==> src/rtl/fetch_stage_pkg.sv <==
// Shared types and constants for the instruction fetch stage.
package fetch_stage_pkg;

  localparam int unsigned WORD_W = 32;

  typedef logic [WORD_W-1:0] word_t;

  localparam word_t RESET_PC = 32'hBFC0_0000;
  localparam word_t PC_STEP  = 32'd4;

  typedef enum logic [1:0] {
    REQ  = 2'd0,
    WAIT = 2'd1,
    HOLD = 2'd2
  } fetch_state_t;

  typedef struct packed {
    word_t instr;
    word_t pc;
    word_t pcplus4;
    logic  adel;
    logic  valid;
  } fetch_bundle_t;

  // Sequential PC, wraps modulo 2^32.
  function automatic word_t pc_next(input word_t pc);
    return word_t'(pc + PC_STEP);
  endfunction

  // Instruction fetch requires word alignment.
  function automatic logic pc_misaligned(input word_t pc);
    return pc[1:0] != 2'b00;
  endfunction

endpackage

==> src/rtl/fetch_stage_if.sv <==
// SRAM-like instruction bus: one request, address handshake, data handshake.
interface fetch_stage_if;
  import fetch_stage_pkg::*;

  logic  inst_req;
  word_t inst_addr;
  logic  inst_addr_ok;
  logic  inst_data_ok;
  word_t inst_rdata;

  modport master (
    output inst_req,
    output inst_addr,
    input  inst_addr_ok,
    input  inst_data_ok,
    input  inst_rdata
  );

  modport slave (
    input  inst_req,
    input  inst_addr,
    output inst_addr_ok,
    output inst_data_ok,
    output inst_rdata
  );
endinterface

==> src/rtl/fetch_stage_skid_buf.sv <==
// One-entry word buffer that parks a returned instruction while decode stalls.
module fetch_skid_buf
  import fetch_stage_pkg::*;
(
  input  logic  clk,
  input  logic  reset,
  input  logic  load_i,
  input  logic  drain_i,
  input  logic  flush_i,
  input  word_t data_i,
  output word_t data_o,
  output logic  valid_o
);

  word_t data_q, data_d;
  logic  valid_q, valid_d;

  // Flush and drain both empty the entry; load only fills when neither applies.
  always_comb begin
    data_d  = data_q;
    valid_d = valid_q;
    if (flush_i || drain_i) begin
      valid_d = 1'b0;
    end else if (load_i) begin
      data_d  = data_i;
      valid_d = 1'b1;
    end
  end

  // Buffer storage.
  always_ff @(posedge clk or negedge reset) begin
    if (!reset) begin
      data_q  <= '0;
      valid_q <= 1'b0;
    end else begin
      data_q  <= data_d;
      valid_q <= valid_d;
    end
  end

  assign data_o  = data_q;
  assign valid_o = valid_q;

endmodule

==> src/rtl/fetch_stage.sv <==
// IF stage: owns the PC, runs one read at a time on the instruction bus,
// absorbs decode stalls and redirects, and registers the bundle for decode.
module fetch_stage #(
  parameter logic [31:0] RESET_PC = fetch_stage_pkg::RESET_PC
) (
  input  logic                   clk,
  input  logic                   reset,
  input  logic                   stall,
  input  logic                   redirect_valid,
  input  fetch_stage_pkg::word_t redirect_pc,
  fetch_stage_if.master          ibus,
  output logic                   d_valid,
  output fetch_stage_pkg::word_t d_instr,
  output fetch_stage_pkg::word_t d_pc,
  output fetch_stage_pkg::word_t d_pcplus4,
  output logic                   d_adel
);
  import fetch_stage_pkg::*;

  fetch_state_t  state_q, state_d;
  word_t         pc_q, pc_d;
  logic          discard_q, discard_d;
  logic          req_q, req_d;
  fetch_bundle_t d_q, d_d;

  logic  buf_load, buf_drain, buf_flush;
  word_t buf_data;
  logic  buf_valid;

  word_t pc_inc;
  logic  pc_bad;
  logic  addr_acc;

  assign pc_inc   = pc_next(pc_q);
  assign pc_bad   = pc_misaligned(pc_q);
  assign addr_acc = req_q && ibus.inst_addr_ok;

  fetch_skid_buf u_skid (
    .clk     (clk),
    .reset   (reset),
    .load_i  (buf_load),
    .drain_i (buf_drain),
    .flush_i (buf_flush),
    .data_i  (ibus.inst_rdata),
    .data_o  (buf_data),
    .valid_o (buf_valid)
  );

  // Next state, PC, discard flag and decode bundle; redirect overrides everything.
  always_comb begin
    state_d   = state_q;
    pc_d      = pc_q;
    discard_d = discard_q;
    d_d       = d_q;
    buf_load  = 1'b0;
    buf_drain = 1'b0;
    buf_flush = 1'b0;

    // Decode consumed the bundle and nothing new arrives unless overwritten below.
    if (!stall) d_d.valid = 1'b0;

    if (redirect_valid) begin
      pc_d      = redirect_pc;
      d_d.valid = 1'b0;
      buf_flush = 1'b1;
      unique case (state_q)
        REQ: begin
          // An accepted request still returns data that must be swallowed.
          if (addr_acc) begin
            discard_d = 1'b1;
            state_d   = WAIT;
          end
        end
        WAIT: begin
          if (ibus.inst_data_ok) begin
            discard_d = 1'b0;
            state_d   = REQ;
          end else begin
            discard_d = 1'b1;
          end
        end
        HOLD:    state_d = REQ;
        default: state_d = REQ;
      endcase
    end else begin
      unique case (state_q)
        REQ: begin
          if (pc_bad) begin
            // Report the address error and park until an exception redirect.
            if (!stall) begin
              d_d = '{instr: '0, pc: pc_q, pcplus4: pc_inc, adel: 1'b1, valid: 1'b1};
            end
          end else if (addr_acc) begin
            state_d = WAIT;
          end
        end
        WAIT: begin
          if (ibus.inst_data_ok) begin
            if (discard_q) begin
              discard_d = 1'b0;
              state_d   = REQ;
            end else if (!stall) begin
              d_d     = '{instr: ibus.inst_rdata, pc: pc_q, pcplus4: pc_inc,
                          adel: 1'b0, valid: 1'b1};
              pc_d    = pc_inc;
              state_d = REQ;
            end else begin
              buf_load = 1'b1;
              state_d  = HOLD;
            end
          end
        end
        HOLD: begin
          if (!stall && buf_valid) begin
            d_d       = '{instr: buf_data, pc: pc_q, pcplus4: pc_inc,
                          adel: 1'b0, valid: 1'b1};
            pc_d      = pc_inc;
            buf_drain = 1'b1;
            state_d   = REQ;
          end
        end
        default: state_d = REQ;
      endcase
    end
  end

  // Request is registered so it stays low until the first edge after reset.
  assign req_d = (state_d == REQ) && !pc_misaligned(pc_d);

  // Stage state registers.
  always_ff @(posedge clk or negedge reset) begin
    if (!reset) begin
      state_q   <= REQ;
      pc_q      <= RESET_PC;
      discard_q <= 1'b0;
      req_q     <= 1'b0;
      d_q       <= '0;
    end else begin
      state_q   <= state_d;
      pc_q      <= pc_d;
      discard_q <= discard_d;
      req_q     <= req_d;
      d_q       <= d_d;
    end
  end

  assign ibus.inst_req  = req_q;
  assign ibus.inst_addr = pc_q;

  assign d_valid   = d_q.valid;
  assign d_instr   = d_q.instr;
  assign d_pc      = d_q.pc;
  assign d_pcplus4 = d_q.pcplus4;
  assign d_adel    = d_q.adel;

endmodule

==> src/flat_wrapper.sv <==
// flat-port wrapper written by rule: the top's interface ports become plain ports
module fetch_stage_flat import fetch_stage_pkg::*;
#(
  parameter logic [31:0] RESET_PC = fetch_stage_pkg::RESET_PC
)
  (clk, reset, stall, redirect_valid, redirect_pc, d_valid, d_instr, d_pc, d_pcplus4, d_adel, ibus_inst_req, ibus_inst_addr, ibus_inst_addr_ok, ibus_inst_data_ok, ibus_inst_rdata);
  fetch_stage_if ibus_i ();
  input  logic clk;
  input  logic reset;
  input  logic stall;
  input  logic redirect_valid;
  input  fetch_stage_pkg::word_t redirect_pc;
  output logic d_valid;
  output fetch_stage_pkg::word_t d_instr;
  output fetch_stage_pkg::word_t d_pc;
  output fetch_stage_pkg::word_t d_pcplus4;
  output logic d_adel;
  output wire logic [$bits(ibus_i.inst_req)-1:0] ibus_inst_req;
  output wire logic [$bits(ibus_i.inst_addr)-1:0] ibus_inst_addr;
  input wire logic [$bits(ibus_i.inst_addr_ok)-1:0] ibus_inst_addr_ok;
  input wire logic [$bits(ibus_i.inst_data_ok)-1:0] ibus_inst_data_ok;
  input wire logic [$bits(ibus_i.inst_rdata)-1:0] ibus_inst_rdata;
  assign ibus_inst_req = ibus_i.inst_req;
  assign ibus_inst_addr = ibus_i.inst_addr;
  assign ibus_i.inst_addr_ok = ibus_inst_addr_ok;
  assign ibus_i.inst_data_ok = ibus_inst_data_ok;
  assign ibus_i.inst_rdata = ibus_inst_rdata;
  fetch_stage #(.RESET_PC(RESET_PC)) u_core (.clk(clk), .reset(reset), .stall(stall), .redirect_valid(redirect_valid), .redirect_pc(redirect_pc), .ibus(ibus_i), .d_valid(d_valid), .d_instr(d_instr), .d_pc(d_pc), .d_pcplus4(d_pcplus4), .d_adel(d_adel));
endmodule
==> config.mk <==
export PLATFORM = asap7
export DESIGN_NAME = fetch_stage_flat
export DESIGN_NICKNAME = d
export VERILOG_FILES = /design/src/rtl/fetch_stage_pkg.sv /design/src/rtl/fetch_stage_if.sv /design/src/rtl/fetch_stage_skid_buf.sv /design/src/rtl/fetch_stage.sv /design/src/flat_wrapper.sv
export SDC_FILE = /design/constraint.sdc
export NUM_CORES = 1
export LEC_CHECK = 0
export BUFFER_PORTS_ARGS = -buffer_cell BUFx2_ASAP7_75t_R
export CORE_MARGIN = 0.5
export CORE_UTILIZATION = 51
export CORNER = BC
export DETAILED_ROUTE_END_ITERATION = 16
export PLACE_DENSITY = 0.79
export SYNTH_ARGS = -nofsm -noshare
export SYNTH_HDL_FRONTEND = slang
export SYNTH_SLANG_ARGS = --single-unit
export TNS_END_PERCENT = 20
==> constraint.sdc <==
# times in ps, capacitances in fF
create_clock -name clk -period 230 [get_ports clk]
set_input_delay 0 -clock clk [delete_from_list [all_inputs] [get_ports clk]]
set_output_delay 0 -clock clk [all_outputs]
set_load 3 [all_outputs]
# Yosys cells after proc, flatten, opt, wreduce, memory -nomap -nowiden
# Index checks and enable logic that the tools add are counted.
op_classes:
  n_addsub: 1
  eq_ne: 13
  muxes: 42
  n_bitwise: 2
  n_reduce_logical: 20
ops:
  columns: ["op", "n"]
  rows:
  - ["$mux 98", 6]
  - ["$pmux 98 s3", 1]
  - ["$mux 32", 5]
  - ["$pmux 32 s2", 1]
  - ["$add 32x3->32 const B", 1]
  - ["$mux 1", 18]
  - ["$mux 2", 8]
  - ["$reduce_bool 2->1", 6]
  - ["$ne 3x3->1 const B", 3]
  - ["$ne 2x2->1 const B", 4]
  - ["$reduce_and 8->1", 1]
  - ["$ne 3x2->1 const B", 2]
  - ["$pmux 2 s3", 1]
  - ["$reduce_bool 3->1", 2]
  - ["$reduce_and 5->1", 1]
  - ["$logic_not 2->1", 2]
  - ["$ne 2x1->1 const B", 2]
  - ["$pmux 2 s2", 1]
  - ["$reduce_and 4->1", 1]
  - ["$logic_and 1x1->1", 3]
  - ["$eq 2x1->1 const B", 1]
  - ["$eq 2x2->1 const B", 1]
  - ["$logic_not 1->1", 2]
  - ["$not 1->1", 2]
  - ["other kinds (3)", 3]
word_totals:
  register_bits: 167
  input_bits: 70
  out_inout_bits: 131
  wordCells: 90

# Longest topological paths before layout
# Gate-level depths: netlist (run 1).
logic_depth:
  word_depth: 9
  mapped_depth: 8
  ltp_nobuf: 5

# Hierarchy
# From an unflattened synthesis (run 1), not the netlist that was laid out.
hier_totals:
  hier_cells: 856
  hier_area_um2: 123.872
modules_own_cells:
  columns: ["mod", "n_inst", "cells_each", "area_per_inst_um2", "seq_area_each_um2"]
  rows:
  - ["fetch_stage", 1, 712, 102.220, 50.039]
  - ["fetch_skid_buf", 1, 144, 21.651, 12.510]

# Worst setup path before layout (run 1)
# No wires, ideal clock.
synth_timing:
  path_type: "flip-flop to flip-flop"
  startpoint: "register u_core.pc_q[5] (netlist: u_core.ibus.inst_addr[5])"
  endpoint: "register u_core.pc_q[30] (netlist: u_core.ibus.inst_addr[30])"
  setup_time_ps: 5.9
  arrival_ps: 229.7
  t_required_ps: 224.1
  setup_slack_ps: -5.7
  stages_incl_launch_ff: 9
  n_path_buf: 3
  period_less_slack_ps: 235.7
  path_cell_list: "DFFASRHQNx1 OR5x1 BUFx6f OR3x1 BUFx6f OR2x2 BUFx6f OR5x1 OA211x2"
synth_via:
  elab_chain_len: 6
  elab_cells_between_ends: 7
  classes_between: "add/sub: 1; mux: 6"
synth_rtl:
  columns: ["item", "line", "rtl"]
  rows:
  - ["start, declared", "fetch_stage.sv:21", "word_t pc_q, pc_d;"]
  - ["start signal, assigned", "fetch_stage.sv:140", "pc_q <= pc_d;"]
  - ["$add 32x3->32 *", "fetch_stage_pkg.sv:27", "return word_t'(pc + PC_STEP);"]
  - ["$mux 32", "fetch_stage.sv:102", "end else if (!stall) begin"]
  - ["$mux 32", "fetch_stage.sv:99", "if (discard_q) begin"]
  - ["$mux 32", "fetch_stage.sv:98", "if (ibus.inst_data_ok) begin"]
  - ["$pmux 32 s2 *", "fetch_stage.sv:86", "unique case (state_q)"]
  - ["$mux 32 *", "fetch_stage.sv:62", "if (redirect_valid) begin"]
# Mark *: on every way between the ends. The rest lies on a longest branch, timed or not. The select of a mux whose other input is x is not followed.
# A chain may end at the register's enable or synchronous reset.

# Final worst setup path (run 1)
layout_timing:
  startpoint: "register u_core.state_q[1]"
  endpoint: "register u_core.u_skid.data_q[0] (netlist: u_core.u_skid.data_o[0])"
layout_via:
  elab_chain_len: 6
  elab_cells_between_ends: 9
  classes_between: "eq/ne: 2; mux: 4; bitwise: 1; reduce/logical: 2"
layout_rtl:
  columns: ["item", "line", "rtl"]
  rows:
  - ["start, declared", "fetch_stage.sv:20", "fetch_state_t state_q, state_d;"]
  - ["start signal, assigned", "fetch_stage.sv:139", "state_q <= state_d;"]
  - ["$eq 2x2->1", "fetch_stage.sv:86", null]
  - ["$mux 1", "fetch_stage.sv:86", null]
  - ["$mux 1", "fetch_stage.sv:62", null]
  - ["$logic_or 1x1->1", "fetch_stage_skid_buf.sv:22", "if (flush_i || drain_i) begin"]
  - ["$not 1->1 (no source line)", null, null]
  - ["$reduce_and 2->1 (no source line) *", null, null]
  - ["end signal, assigned", "fetch_stage_skid_buf.sv:36", "data_q <= data_d;"]
  - ["end, declared", "fetch_stage_skid_buf.sv:15", "word_t data_q, data_d;"]
# Mark *: on every way between the ends. The rest lies on a longest branch, timed or not.

==> results of run 1 <==
synth_stat cells (all sizes together):
master	count	area, µm²
OA22	3	0.4374
AOI21	6	0.6998
AOI211	2	0.3499
OA211	6	0.6998
AND5	2	0.2333
INV	169	7.392
AO222	5	0.8748
TIEHI	1	0.04374
OR3	15	1.327
BUF	61	4.811
AND4	6	0.6124
OR5	8	0.9331
OR4	14	1.443
AO21	81	7.086
NAND2	41	3.587
NOR3	3	0.4811
NOR2	14	1.225
AO22	9	1.181
AND3	10	0.8748
XNOR2	15	2.406
OAI21	8	0.9331
AO221	40	5.847
OR2	8	0.7290
OA21	77	7.859
AO211	1	0.2333
AOI221	1	0.2041
AO31	1	0.2333
AO32	6	0.6998
DFFASRHQN	165	62.55
AND2	65	5.745
power groups by stage:
stage	clock [W]	combinational [W]	sequential (W)
final	0.000965	0.00153	0.00149
after global routing	0.000998	0.00159	0.00150
after CTS	0.000965	0.00149	0.00148
after detailed placement	0	0.00135	0.00151
after global placement	0	0.00134	0.00150
after floorplan	0	0.000933	0.00149
path summary, 6_finish.rpt:
check | start | to | slack, ps
setup / recovery | u_core.state_q[1] | u_core.u_skid.data_o[0] | -0.7
hold / removal | redirect_pc[17] | u_core.ibus.inst_addr[17] | 1
setup reg to reg | u_core.state_q[1] | u_core.u_skid.data_o[0] | -0.7
hold reg to reg | u_core.d_pcplus4[16] | u_core.d_pcplus4[16] | 39
max in group asynchronous | reset | u_core.ibus.inst_addr[31] | 165
min in group asynchronous | reset | u_core.d_instr[13] | 2
cell families after synthesis:
logic type	synth area share, %
AND/OR/NAND/NOR	14.12
XOR/XNOR	1.976
buffers and inverters	10.03
AO/OA/AOI/OAI	22.46
other	0.03593
flip-flops	51.38
cell usage in the layout, fill, tap and decap left out, drive strengths merged, types with 6 or more instances in the layout:
cell type,count
BUF,599
INV,180
DFFASRHQN,165
TIEHI,165
AO21,81
OA21,77
AND2,65
NAND2,41
AO221,40
XNOR2,15
OR3,15
NOR2,14
OR4,14
AND3,10
AO22,9
OR5,8
OAI21,8
OR2,8
AND4,6
AO32,6
OA211,6
AOI21,6
critical path, cell delays in order, from the launching register on:
cell and delay, ps:
DFFASRHQNx1 54, INVx1 21, OR4x1 36, NOR2x1 12, BUFx6f 20, AND2x2 23, BUFx2 13, AO21x1 11
BUFx2 13
flip-flops by register name, summed over array words and instances (netlist names):
name	count
u_core.d_adel	1
u_core.d_instr	32
u_core.d_pc	30
u_core.d_pcplus4	32
u_core.d_valid	1
u_core.discard_q	1
u_core.ibus.inst_addr	32
u_core.ibus.inst_req	1
u_core.state_q	2
u_core.u_skid.data_o	32
u_core.u_skid.valid_o	1
area by class of cell:
class	count	area share [%]
sequential	165	35.35
multi-input combinational	447	26.63
timing repair buffer	579	24.92
inverter	169	4.186
tie	165	4.079
clock buffer	20	2.208
tap	114	1.879
clock inverter	12	0.7499
stage by stage:
stage	TNS [ps]	utilization (%)	setup slack [ps]	power [W]	hold WS [ps]
final	-0.9643	74.70	-0.6934	0.003987	1.296
after global routing	-17.66	74.70	-3.117	0.004087	0.4356
after CTS	0	73.17	1.760	0.003938	-28.58
after detailed placement	-1.488	62.54	-1.488	0.002857	17.05
after global placement	0	62.54	3.741	0.002842	16.39
after floorplan	-0.7192	-	-0.5727	0.002426	-25.79
layer usage:
layer | GRT usage [%] | vias up | share of wire, %
M5 | 3.442 | 0 | 3.3
M3 | 31.44 | 1149 | 53
M7 | 0 | - | 0
M1 | - | 4020 | -
M6 | 0 | 0 | 0
M2 | 32.89 | 5880 | 29
M4 | 3.608 | 151 | 14
timing repair:
item                                    in CTS  in global routing
gates cloned                                 0                  0
endpoints found under the hold margin      204                 32
resized for setup                            2                  1
endpoints found under the setup margin       4                 22
hold buffers                               273                 46
setup buffers                                0                  3
pin swaps                                    0                  0
==> metrics.md, run 1 <==
| Metric | Value |
|---|---|
| Crit Path Max Fanout | 32 |
| Cells after synthesis | 843 |
| Count of clock tree sinks | 165 |
| Register area | 62.55 µm² |
| Global route total overflow | 0 |
| Die Y | 16.45 µm |
| Slew headroom | 59.31% |
| Multi-input logic area | 47.11 µm² |
| Post-synthesis sequential area ratio | 51.38% |
| Pleak | 88.75 nW |
| Cell Area, Placed | 148.1 µm² |
| Clk pin slew, worst setup/hold paths | 13 ps |
| Hold depth | 6 |
| Sw power | 0.001373 W |
| Ports | 201 |
| CTS tree | done |
| DR iter-0 viols | 267 |
| Fin cells | 1,671 |
| Cell row count | 57 |
| Vias/cell | 6.703 |
| HP Class | primary input to flip-flop |
| Clk_skew | 5.401 ps |
| CTS Buf Count | 17 |
| Mapped Area | 121.7 µm² |
| Required @ worst endpoint | 279 ps |
| Outcome | complete, but fails checks |
| Part of the cycle the worst path needs | 100.3% |
| Routed wl M3 | 1771 µm |
| Final nets | 1,614 |
| WS Path Type | flip-flop to flip-flop |
| CP Capture Type | flip-flop |
| Worst skew pair latency | 63 ps |
| DRC Markers | 0 |
| DR vias | 11,200 |
| Initial Utilization | 51.39% |
| First-pass GRT wire length | 5014 µm |
| Placed cells | 1,317 |
| Seq pwr share | 37.3% |
| Vias in the first global route | 10,300 |
| Die Width | 16.45 µm |
| DR pass1 iterations | 4 |
| Pin count of the biggest net entering global routing | 63 |
| M4 wire length | 467 µm |
| GPL Wtd Cong | 0.5833 |
| Core area | 236.9 µm² |
| GR Util All Layers | 14.57% |
| Switch share | 34.43% |
| Final ANT Viol Nets | 0 |
| Fin. Hold Viols | 0 |
| Failing checks | setup timing |
| Final wirelength | 3317 µm |
| Fill cells | 967 |
| Dpl hpwl | 2029 µm |
| Worst EP arrival | 280 ps |
| Clk buf depth | 2 |
| CTS root buf | BUFx4 |
| Crit path time final | 230.7 ps |
| Pint | 0.002614 W |
| Maximum vdd drop | 9.394 mV |
| Syn Area/Cell | 0.1444 µm² |
| Post-route cell area | 176.9 µm² |
| Post-synth cell types | 38 |
| P&R area growth vs syn | 45.35% |
| FF-to-FF path depth | 8 |
| Flops & latches, synth | 165 |
| Ratio of cells with drive above 1 in the final layout | 51.38% |
| Slew @ Worst Pin | 130.2 ps |
| Setup Viol. Count Final | 2 |
| Max-Cap Viols | 0 |
| Gate power share | 38.5% |
| H-Tree Depth | 4 |
| Clk pwr share | 24.2% |
| Die Footprint | 270.6 µm² |
| Fmax | 4335 MHz |
| CP startpoint kind | flip-flop |
| RSZ-0062 raised after global routing | true |
| WL/cell | 1.985 µm |
| N_diodes | 0 |
| M2 WL | 969 µm |
| Final Max Slew Viols | 0 |
| Number of port buffers | 200 |
| P per Cell Area | 22,530 nW/µm² |
| Final setup margin | -0.6934 ps |
| Synthesis warning total | 1 |
Note: power is estimated with default switching activity, not from simulation.
==> run 2, diff against run 1 <==
- ABC_CLOCK_PERIOD_IN_PS: default -> 230
- CORE_ASPECT_RATIO: default -> 2
- CORE_UTILIZATION: 51 -> 45
- PLACE_DENSITY: 0.79 -> 0.71
==> run 2 against run 1 <==
Compared with the run above: the flow now finishes without violations; via count is 4.9% lower; register-to-register slack better by 3 ps; flip-flop and latch count stayed put; sequential share of layout area is 0.082 points lower; setup slack better by 3.1 ps; die area is 13% higher; hold slack worse by 0.16 ps; non-clock buffer count is 36 lower; routed wire length is 2.5% lower; final area is 0.23% higher; fmax is 1.4% higher.
==> metrics.md, run 2 (synthesis results as in run 1) <==
| Metric | Value |
|---|---|
| DRC Markers | 0 (unchanged) |
| HP Class | primary input to flip-flop |
| Number of port buffers | 200 (unchanged) |
| WL/cell | 1.912 µm (-3.7%) |
| Core area | 265.2 µm² (+12%) |
| Final nets | 1,578 (-2.2%) |
| Die Y | 24.26 µm (+47%) |
| H-Tree Depth | 4 (unchanged) |
| Vias/cell | 6.297 (-6.1%) |
| Clk_skew | 11.11 ps (+5.707 ps) |
| Seq pwr share | 35.2% (-2.1 points) |
| Cell row count | 85 (+49%) |
| Switch share | 32.06% (-2.4 points) |
| Gate power share | 34.8% (-3.7 points) |
| Vias in the first global route | 10,110 (-1.9%) |
| Worst path bufs/invs | 1 (-3) |
| Final Max Slew Viols | 0 (unchanged) |
| CP startpoint kind | flip-flop |
| GR Util M4 | 3.038% (-0.57 points) |
| DR vias | 10,650 (-4.9%) |
| Worst path slowest cell | DFFASRHQNx1 |
| Ratio of cells with drive above 1 in the final layout | 50.36% (-1.0 points) |
| Final wirelength | 3234 µm (-2.5%) |
| P&R area growth vs syn | 45.68% |
| Fin. Hold Viols | 0 (unchanged) |
| N_diodes | 0 (unchanged) |
| CP Capture Type | flip-flop |
| Maximum vdd drop | 7.599 mV (-19%) |
| CTS tree | done |
| Slew @ Worst Pin | 186.6 ps (+56.41 ps) |
| Crit path cell chain | OR5x2 -> OR3x2 -> NOR2x1 -> AND5x1 -> AO221x1 -> BUFx2 |
| Initial Utilization | 45.90% (-5.5 points) |
| Pint | 0.002873 W (+9.9%) |
| Die Footprint | 306.4 µm² (+13%) |
| Routed wl M3 | 1777 µm (+0.34%) |
| Worst EP arrival | 267 ps (-13 ps) |
| Crit-path max cell delay | 47 ps (-7 ps) |
| GR Util All Layers | 13.00% (-1.6 points) |
| Setup TNS | 0 ps (+0.9643 ps) |
| Ports | 201 (unchanged) |
| DR iter-0 viols | 230 (-14%) |
| GPL Wtd Cong | 0.5461 (-6.4%) |
| Clk pwr share | 30.0% (+5.8 points) |
| Grt M3 use | 29.46% (-2.0 points) |
| M2 WL | 1046 µm (+7.9%) |
| Count of clock tree sinks | 165 (unchanged) |
| First-pass GRT wire length | 5027 µm (+0.26%) |
| Outcome | complete, no violations |
| Most frequent cells in the layout | 482 x BUFx2, 168 x INVx1, 165 x DFFASRHQNx1, 165 x TIEHIx1, 81 x AO21x1 |
| Required @ worst endpoint | 270 ps (-10 ps) |
| Gr busiest metal | M3 |
| DR pass1 iterations | 5 (+1) |
| Fin cells | 1,691 (+1.2%) |
| Slew headroom | 41.68% (-18 points) |
| M4 wire length | 270 µm (-42%) |
| Placed cells | 1,376 (+4.5%) |
| Dpl hpwl | 2161 µm (+6.5%) |
| Crit path time final | 227.5 ps (-3.144 ps) |
| P per Cell Area | 23,850 nW/µm² (+5.8%) |
| Sw power | 0.001356 W (-1.2%) |
| Pleak | 89.11 nW (+0.41%) |
| Crit Path Max Fanout | 6 (-81%) |
| CTS Buf Count | 17 (unchanged) |
| Worst skew pair latency | 63 ps (about the same) |
| Final ANT Viol Nets | 0 (unchanged) |
| CP delay by family, top | simple AND/OR/NAND/NOR gates |
| Pin count of the biggest net entering global routing | 50 (-21%) |
| Part of the cycle the worst path needs | 98.93% (-1.4 points) |
| WS Path Type | flip-flop to flip-flop |
| Clk buf depth | 2 (unchanged) |
| Setup Viol. Count Final | 0 (-2) |
| Max-Cap Viols | 0 (unchanged) |
| CTS root buf | BUFx8 |
| Clk pin slew, worst setup/hold paths | 10 ps (-3 ps) |
| Fmax | 4395 MHz (+1.4%) |
| Die Width | 12.63 µm (-23%) |
| Global route total overflow | 0 (unchanged) |
| Commonest non-fill, non-tap cell in the layout | BUFx2 |
| M2 Use GR | 25.98% (-6.9 points) |
[run 2: final cells by class]
| class | count | area [µm²] |
|---|---|---|
| tie | 165 | 7.217 |
| tap | 170 | 4.957 |
| inverter | 169 | 7.407 |
| multi-input combinational | 447 | 47.14 |
| timing repair buffer | 543 | 41.09 |
| sequential | 165 | 62.55 |
| fill | 1368 | 87.87 |
| clock inverter | 6 | 0.4957 |
| clock buffer | 26 | 6.488 |
[run 2: metrics by stage]
stage	area (µm²)	hold WS, ps	total power, W	worst slack, ps	util (%)
2_1_floorplan	128.9	-25.79	0.002426	-0.5727	-
3_3_place_gp	149.6	16.47	0.002846	0.9830	56.40
3_5_place_dp	149.6	16.64	0.002854	-1.981	56.40
4_1_cts	176.7	0.1116	0.004226	2.304	66.61
5_1_grt	177.3	0.03356	0.004339	-0.1854	66.87
6_report	177.3	1.141	0.004229	2.451	66.87
[run 2: path summary, 6_finish.rpt]
check                                          from                   endpoint  slack, ps  cells past startpoint
min                             ibus_inst_rdata[26]         u_core.d_instr[26]          1                      6
max in group asynchronous                     reset  u_core.ibus.inst_addr[31]        107                      6
max reg2reg                u_core.ibus.inst_addr[6]  u_core.ibus.inst_addr[26]          2                      6
min in group asynchronous                     reset            u_core.d_pc[21]         12                      6
max                        u_core.ibus.inst_addr[6]  u_core.ibus.inst_addr[26]          2                      6
min reg2reg                         u_core.d_pc[31]            u_core.d_pc[31]         41                      1
[run 2: metal layers]
layer,part of all wire [%],up-vias
M7,0,-
M4,8.3,147
M2,32,5816
M1,-,3948
M6,0,0
M3,55,737
M5,4.3,0
[run 2: worst reg2reg max path: cells and delay by family, from the launching register on]
family | cells | stage delay [ps]
DFF | 1 | 47
AOI/OAI and AO/OA | 1 | 16
buffers and inverters | 1 | 13
and+or+nand+nor | 4 | 129
[run 2: power by group through the flow]
stage / sequential (W) / clock (W) / combinational, W
3_5_place_dp: 0.00151 / 0 / 0.00135
4_1_cts: 0.00149 / 0.00128 / 0.00146
3_3_place_gp: 0.00150 / 0 / 0.00134
6_report: 0.00149 / 0.00127 / 0.00147
2_1_floorplan: 0.00149 / 0 / 0.000933
5_1_grt: 0.00150 / 0.00131 / 0.00153
[run 2: repair_timing]
item | in CTS | in global routing
setup buffers | 0 | 5
hold buffers | 275 | 3
gates resized for setup | 4 | 1
hold endpoints to repair | 153 | 3
endpoints found under the setup margin | 9 | 52
pin swaps | 1 | 2
==> run 3, diff against run 2 <==
- ABC_AREA: default -> 1
==> run 3 against run 2 <==
Compared with the run above: combinational power about the same; final area increased by 9.8%; global-route usage decreased by 0.67 points; sequential power about the same; clock power increased by 7%; critical path depth increased by 3; flip-flop and latch count unchanged; register-to-register slack about the same; synthesized cell count increased by 14%; fmax increased by 0.27%; clock skew decreased by 5.4 ps; first-iteration DRC count decreased by 40%; critical path type unchanged; critical endpoint is now u_core.ibus.inst_addr[15].
==> metrics.md, run 3 <==
| Metric | Value |
|---|---|
| Worst EP arrival | 270 ps (+3 ps) |
| Placed cells | 1,495 (+8.6%) |
| Slew headroom | 61.82% (+20 points) |
| N_diodes | 0 (unchanged) |
| GPL Wtd Cong | 0.5588 (+2.3%) |
| CTS root buf | BUFx8 |
| Die Width | 13.26 µm (+5.0%) |
| Final core occ | 65.67% (-1.2 points) |
| Count of clock tree sinks | 165 (unchanged) |
| Reg2reg start | u_core.state_q[0] |
| CP delay by family, top | simple AND/OR/NAND/NOR gates |
| Final nets | 1,754 (+11%) |
| Crit Path Max Fanout | 33 (+27) |
| Final wirelength | 3321 µm (+2.7%) |
| Required @ worst endpoint | 273 ps (+3 ps) |
| M2 Use GR | 22.64% (-3.3 points) |
| Hold Path Sink | u_core.ibus.inst_addr[5] |
| Synth async-reset ratio | 100.0% (unchanged) |
| Worst path bufs/invs | 3 (+2) |
| Fin cells | 1,877 (+11%) |
| Most instantiated library cell after synthesis | NAND2x1 |
| Most used cell, CP | BUFx2 |
| Hold depth | 7 (+1) |
| Vias/cell | 5.897 (-6.4%) |
| Min Hold Slack | 1.327 ps (+0.1868 ps) |
| Number of port buffers | 200 (unchanged) |
| Ports | 201 (unchanged) |
| Gr busiest metal | M3 |
| Worst skew pair latency | 61 ps (-2 ps) |
| Core area | 296.6 µm² (+12%) |
| GR Util All Layers | 12.33% (-0.67 points) |
| CTS Buf Count | 17 (unchanged) |
| Synth area leader | DFFASRHQNx1 |
| DR pass1 iterations | 4 (-1) |
| Top FF cell, synth | DFFASRHQNx1 |
| Commonest non-fill, non-tap cell in the layout | BUFx2 |
| Crit path time final | 226.9 ps (-0.6065 ps) |
| Part of the cycle the worst path needs | 98.67% (-0.26 points) |
| Flop-to-flop setup slack | 3 ps (about the same) |
| Mapped Area | 135.2 µm² (+11%) |
| Final Max Slew Viols | 0 (unchanged) |
| Most frequent cells in the layout | 546 x BUFx2, 203 x NAND2x1, 173 x INVx1 |
| First-pass GRT wire length | 5258 µm (+4.6%) |
| WL/cell | 1.769 µm (-7.5%) |
| Initial Utilization | 45.59% (-0.31 points) |
| Clk_skew | 5.668 ps (-5.440 ps) |
| M2 WL | 1019 µm (-2.6%) |
| DR iter-0 viols | 139 (-40%) |
| Max-Cap Viols | 0 (unchanged) |
| Grt M3 use | 29.48% (about the same) |
| P&R area growth vs syn | 44.04% |
| Dpl hpwl | 2290 µm (+6.0%) |
| Fin. Hold Viols | 0 (unchanged) |
| Slew @ Worst Pin | 122.2 ps (-64.43 ps) |
| Register area | 62.55 µm² (unchanged) |
| Pleak | 104.9 nW (+18%) |
| Synthesis warning total | 1 (unchanged) |
| Crit path cell chain | NAND2x2 -> NOR2x2 -> NOR2x1 -> NAND2x1 -> BUFx10 -> OA21x2 -> BUFx2 -> OAI21x1 -> BUFx2 |
| Setup Viol. Count Final | 0 (unchanged) |
| Post-synth cell types | 27 (-29%) |
| Outcome | complete, no violations |
| Fill cells | 1,525 (+11%) |
| Die Y | 25.51 µm (+5.2%) |
| Pin count of the biggest net entering global routing | 42 (-16%) |
| Fmax | 4406 MHz (+0.27%) |
| Syn Area/Cell | 0.1408 µm² (-2.5%) |
| Global route total overflow | 0 (unchanged) |
| Die Footprint | 338.2 µm² (+10%) |
| M4 wire length | 260 µm (-3.7%) |
| HP Start | redirect_pc[5] |
| Cells after synthesis | 960 (+14%) |
| Maximum vdd drop | 8.405 mV (+11%) |
| Synth area leaders | DFFASRHQNx1 46%, NAND2x1 13%, OAI21x1 12% |
| Clk pin slew, worst setup/hold paths | 11 ps (about the same) |
| Multi-input logic area | 59.81 µm² (+27%) |
| Routed wl M3 | 1913 µm (+7.7%) |
| HP Class | primary input to flip-flop |
| Vias in the first global route | 10,880 (+7.6%) |
| Synth top area share | 46.26% (-5.1 points) |
| H-Tree Depth | 4 (unchanged) |
| Worst R2R End | u_core.ibus.inst_addr[15] |
| Flops & latches, synth | 165 (unchanged) |
| Crit-path max cell delay | 57 ps (+10 ps) |
| CP startpoint kind | flip-flop |
| Ratio of cells with drive above 1 in the final layout | 42.72% (-7.6 points) |
| FF-to-FF path depth | 9 (+3) |
| DRC Markers | 0 (unchanged) |
| DR vias | 11,070 (+3.9%) |
| Worst path slowest cell | DFFASRHQNx1 |
| CP Capture Type | flip-flop |
| CTS tree | done |
| Synth cell count leaders | 206 x NAND2x1, 173 x INVx1, 165 x DFFASRHQNx1, 138 x OAI21x1, 60 x NOR2x1 |
| Cell row count | 90 (+5.9%) |
| P per Cell Area | 21,970 nW/µm² (-7.9%) |
| Post-synthesis sequential area ratio | 46.26% (-5.1 points) |
| Clk buf depth | 2 (unchanged) |
| Final ANT Viol Nets | 0 (unchanged) |
| GR Util M4 | 3.510% (+0.47 points) |
| WS Path Type | flip-flop to flip-flop |
run 3: changes by cell type after synthesis, sizes merged, moves of 14 or more:
| cell | delta |
|---|---|
| XOR2 | +18 |
| OR3 | -15 |
| AOI22 | +33 |
| AO21 | -69 |
| XNOR2 | -15 |
| AO221 | -40 |
| OA21 | -21 |
| NAND2 | +169 |
| AND2 | -53 |
| BUF | -14 |
| OAI21 | +130 |
| NOR2 | +49 |
run 3: cell type report:
| type | count | area share, % |
|---|---|---|
| Clock buffer | 24 | 3.474 |
| Clock inverter | 8 | 0.3668 |
| Inverter | 179 | 4.065 |
| Multi-Input combinational cell | 568 | 30.71 |
| Sequential cell | 165 | 32.12 |
| Tap cell | 180 | 2.695 |
| Tie cell | 165 | 3.706 |
| Timing Repair Buffer | 588 | 22.86 |
run 3: metrics by stage:
| stage | area (µm²) | setup WS (ps) | total power (W) | setup TNS (ps) |
|---|---|---|---|---|
| floorplan | 142.4 | 26.85 | 0.002436 | 0 |
| global placement | 161.5 | 11.57 | 0.002781 | 0 |
| detailed placement | 161.5 | 9.661 | 0.002795 | 0 |
| CTS | 191.3 | 1.716 | 0.004265 | 0 |
| global route | 194.7 | -1.934 | 0.004411 | -4.088 |
| finish | 194.7 | 3.057 | 0.004279 | 0 |
run 3: worst max-delay path by stage:
| stage | cells past startpoint | slack (ps) | startpoint | to |
|---|---|---|---|---|
| floorplan | 9 | 27 | u_core.state_q[0] | u_core.u_skid.data_o[10] |
| detailed placement | 8 | 10 | u_core.state_q[0] | u_core.u_skid.data_o[27] |
| finish | 9 | 3 | u_core.state_q[0] | u_core.ibus.inst_addr[15] |
| global route | 10 | -2 | u_core.state_q[0] | u_core.d_instr[0] |
| global placement | 8 | 12 | u_core.state_q[0] | u_core.d_instr[9] |
| CTS | 10 | 2 | u_core.state_q[0] | u_core.d_instr[0] |
run 3: repair_timing:
item | CTS | global route
setup buffers | 0 | 3
resized for setup | 0 | 4
setup endpoints to repair | 0 | 43
endpoints found under the hold margin | 196 | 19
hold buffers | 307 | 40
run 3: logic make-up (layout without fill, tap and decap cells):
group	count (synthesis)	after routing	synth area share, %
flops	165	165	46.26
compound gates	250	250	21.56
buf+inv	226	799	9.738
xor+xnor	18	18	2.135
other cells	1	165	0.03235
simple gates	300	300	20.27
run 3: layer usage:
metal / up-vias / part of all wire (%)
M2: 6122 / 31
M1: 4251 / -
M4: 120 / 7.8
M7: - / 0
M6: 0 / 0
M5: 0 / 3.9
M3: 575 / 58
run 3: power breakdown:
part	total, W	switching [W]	internal, W
clock	0.00136	0.000497	0.000859
combinational	0.00145	0.000802	0.000645
sequential	0.00148	0.000200	0.00128
run 3: tightest hold or removal path, delay by kind of cell:
kind	cells	cell delay (ps)
and+or+nand+nor	1	7
AOI/OAI and AO/OA	2	17
buffers and inverters	4	48
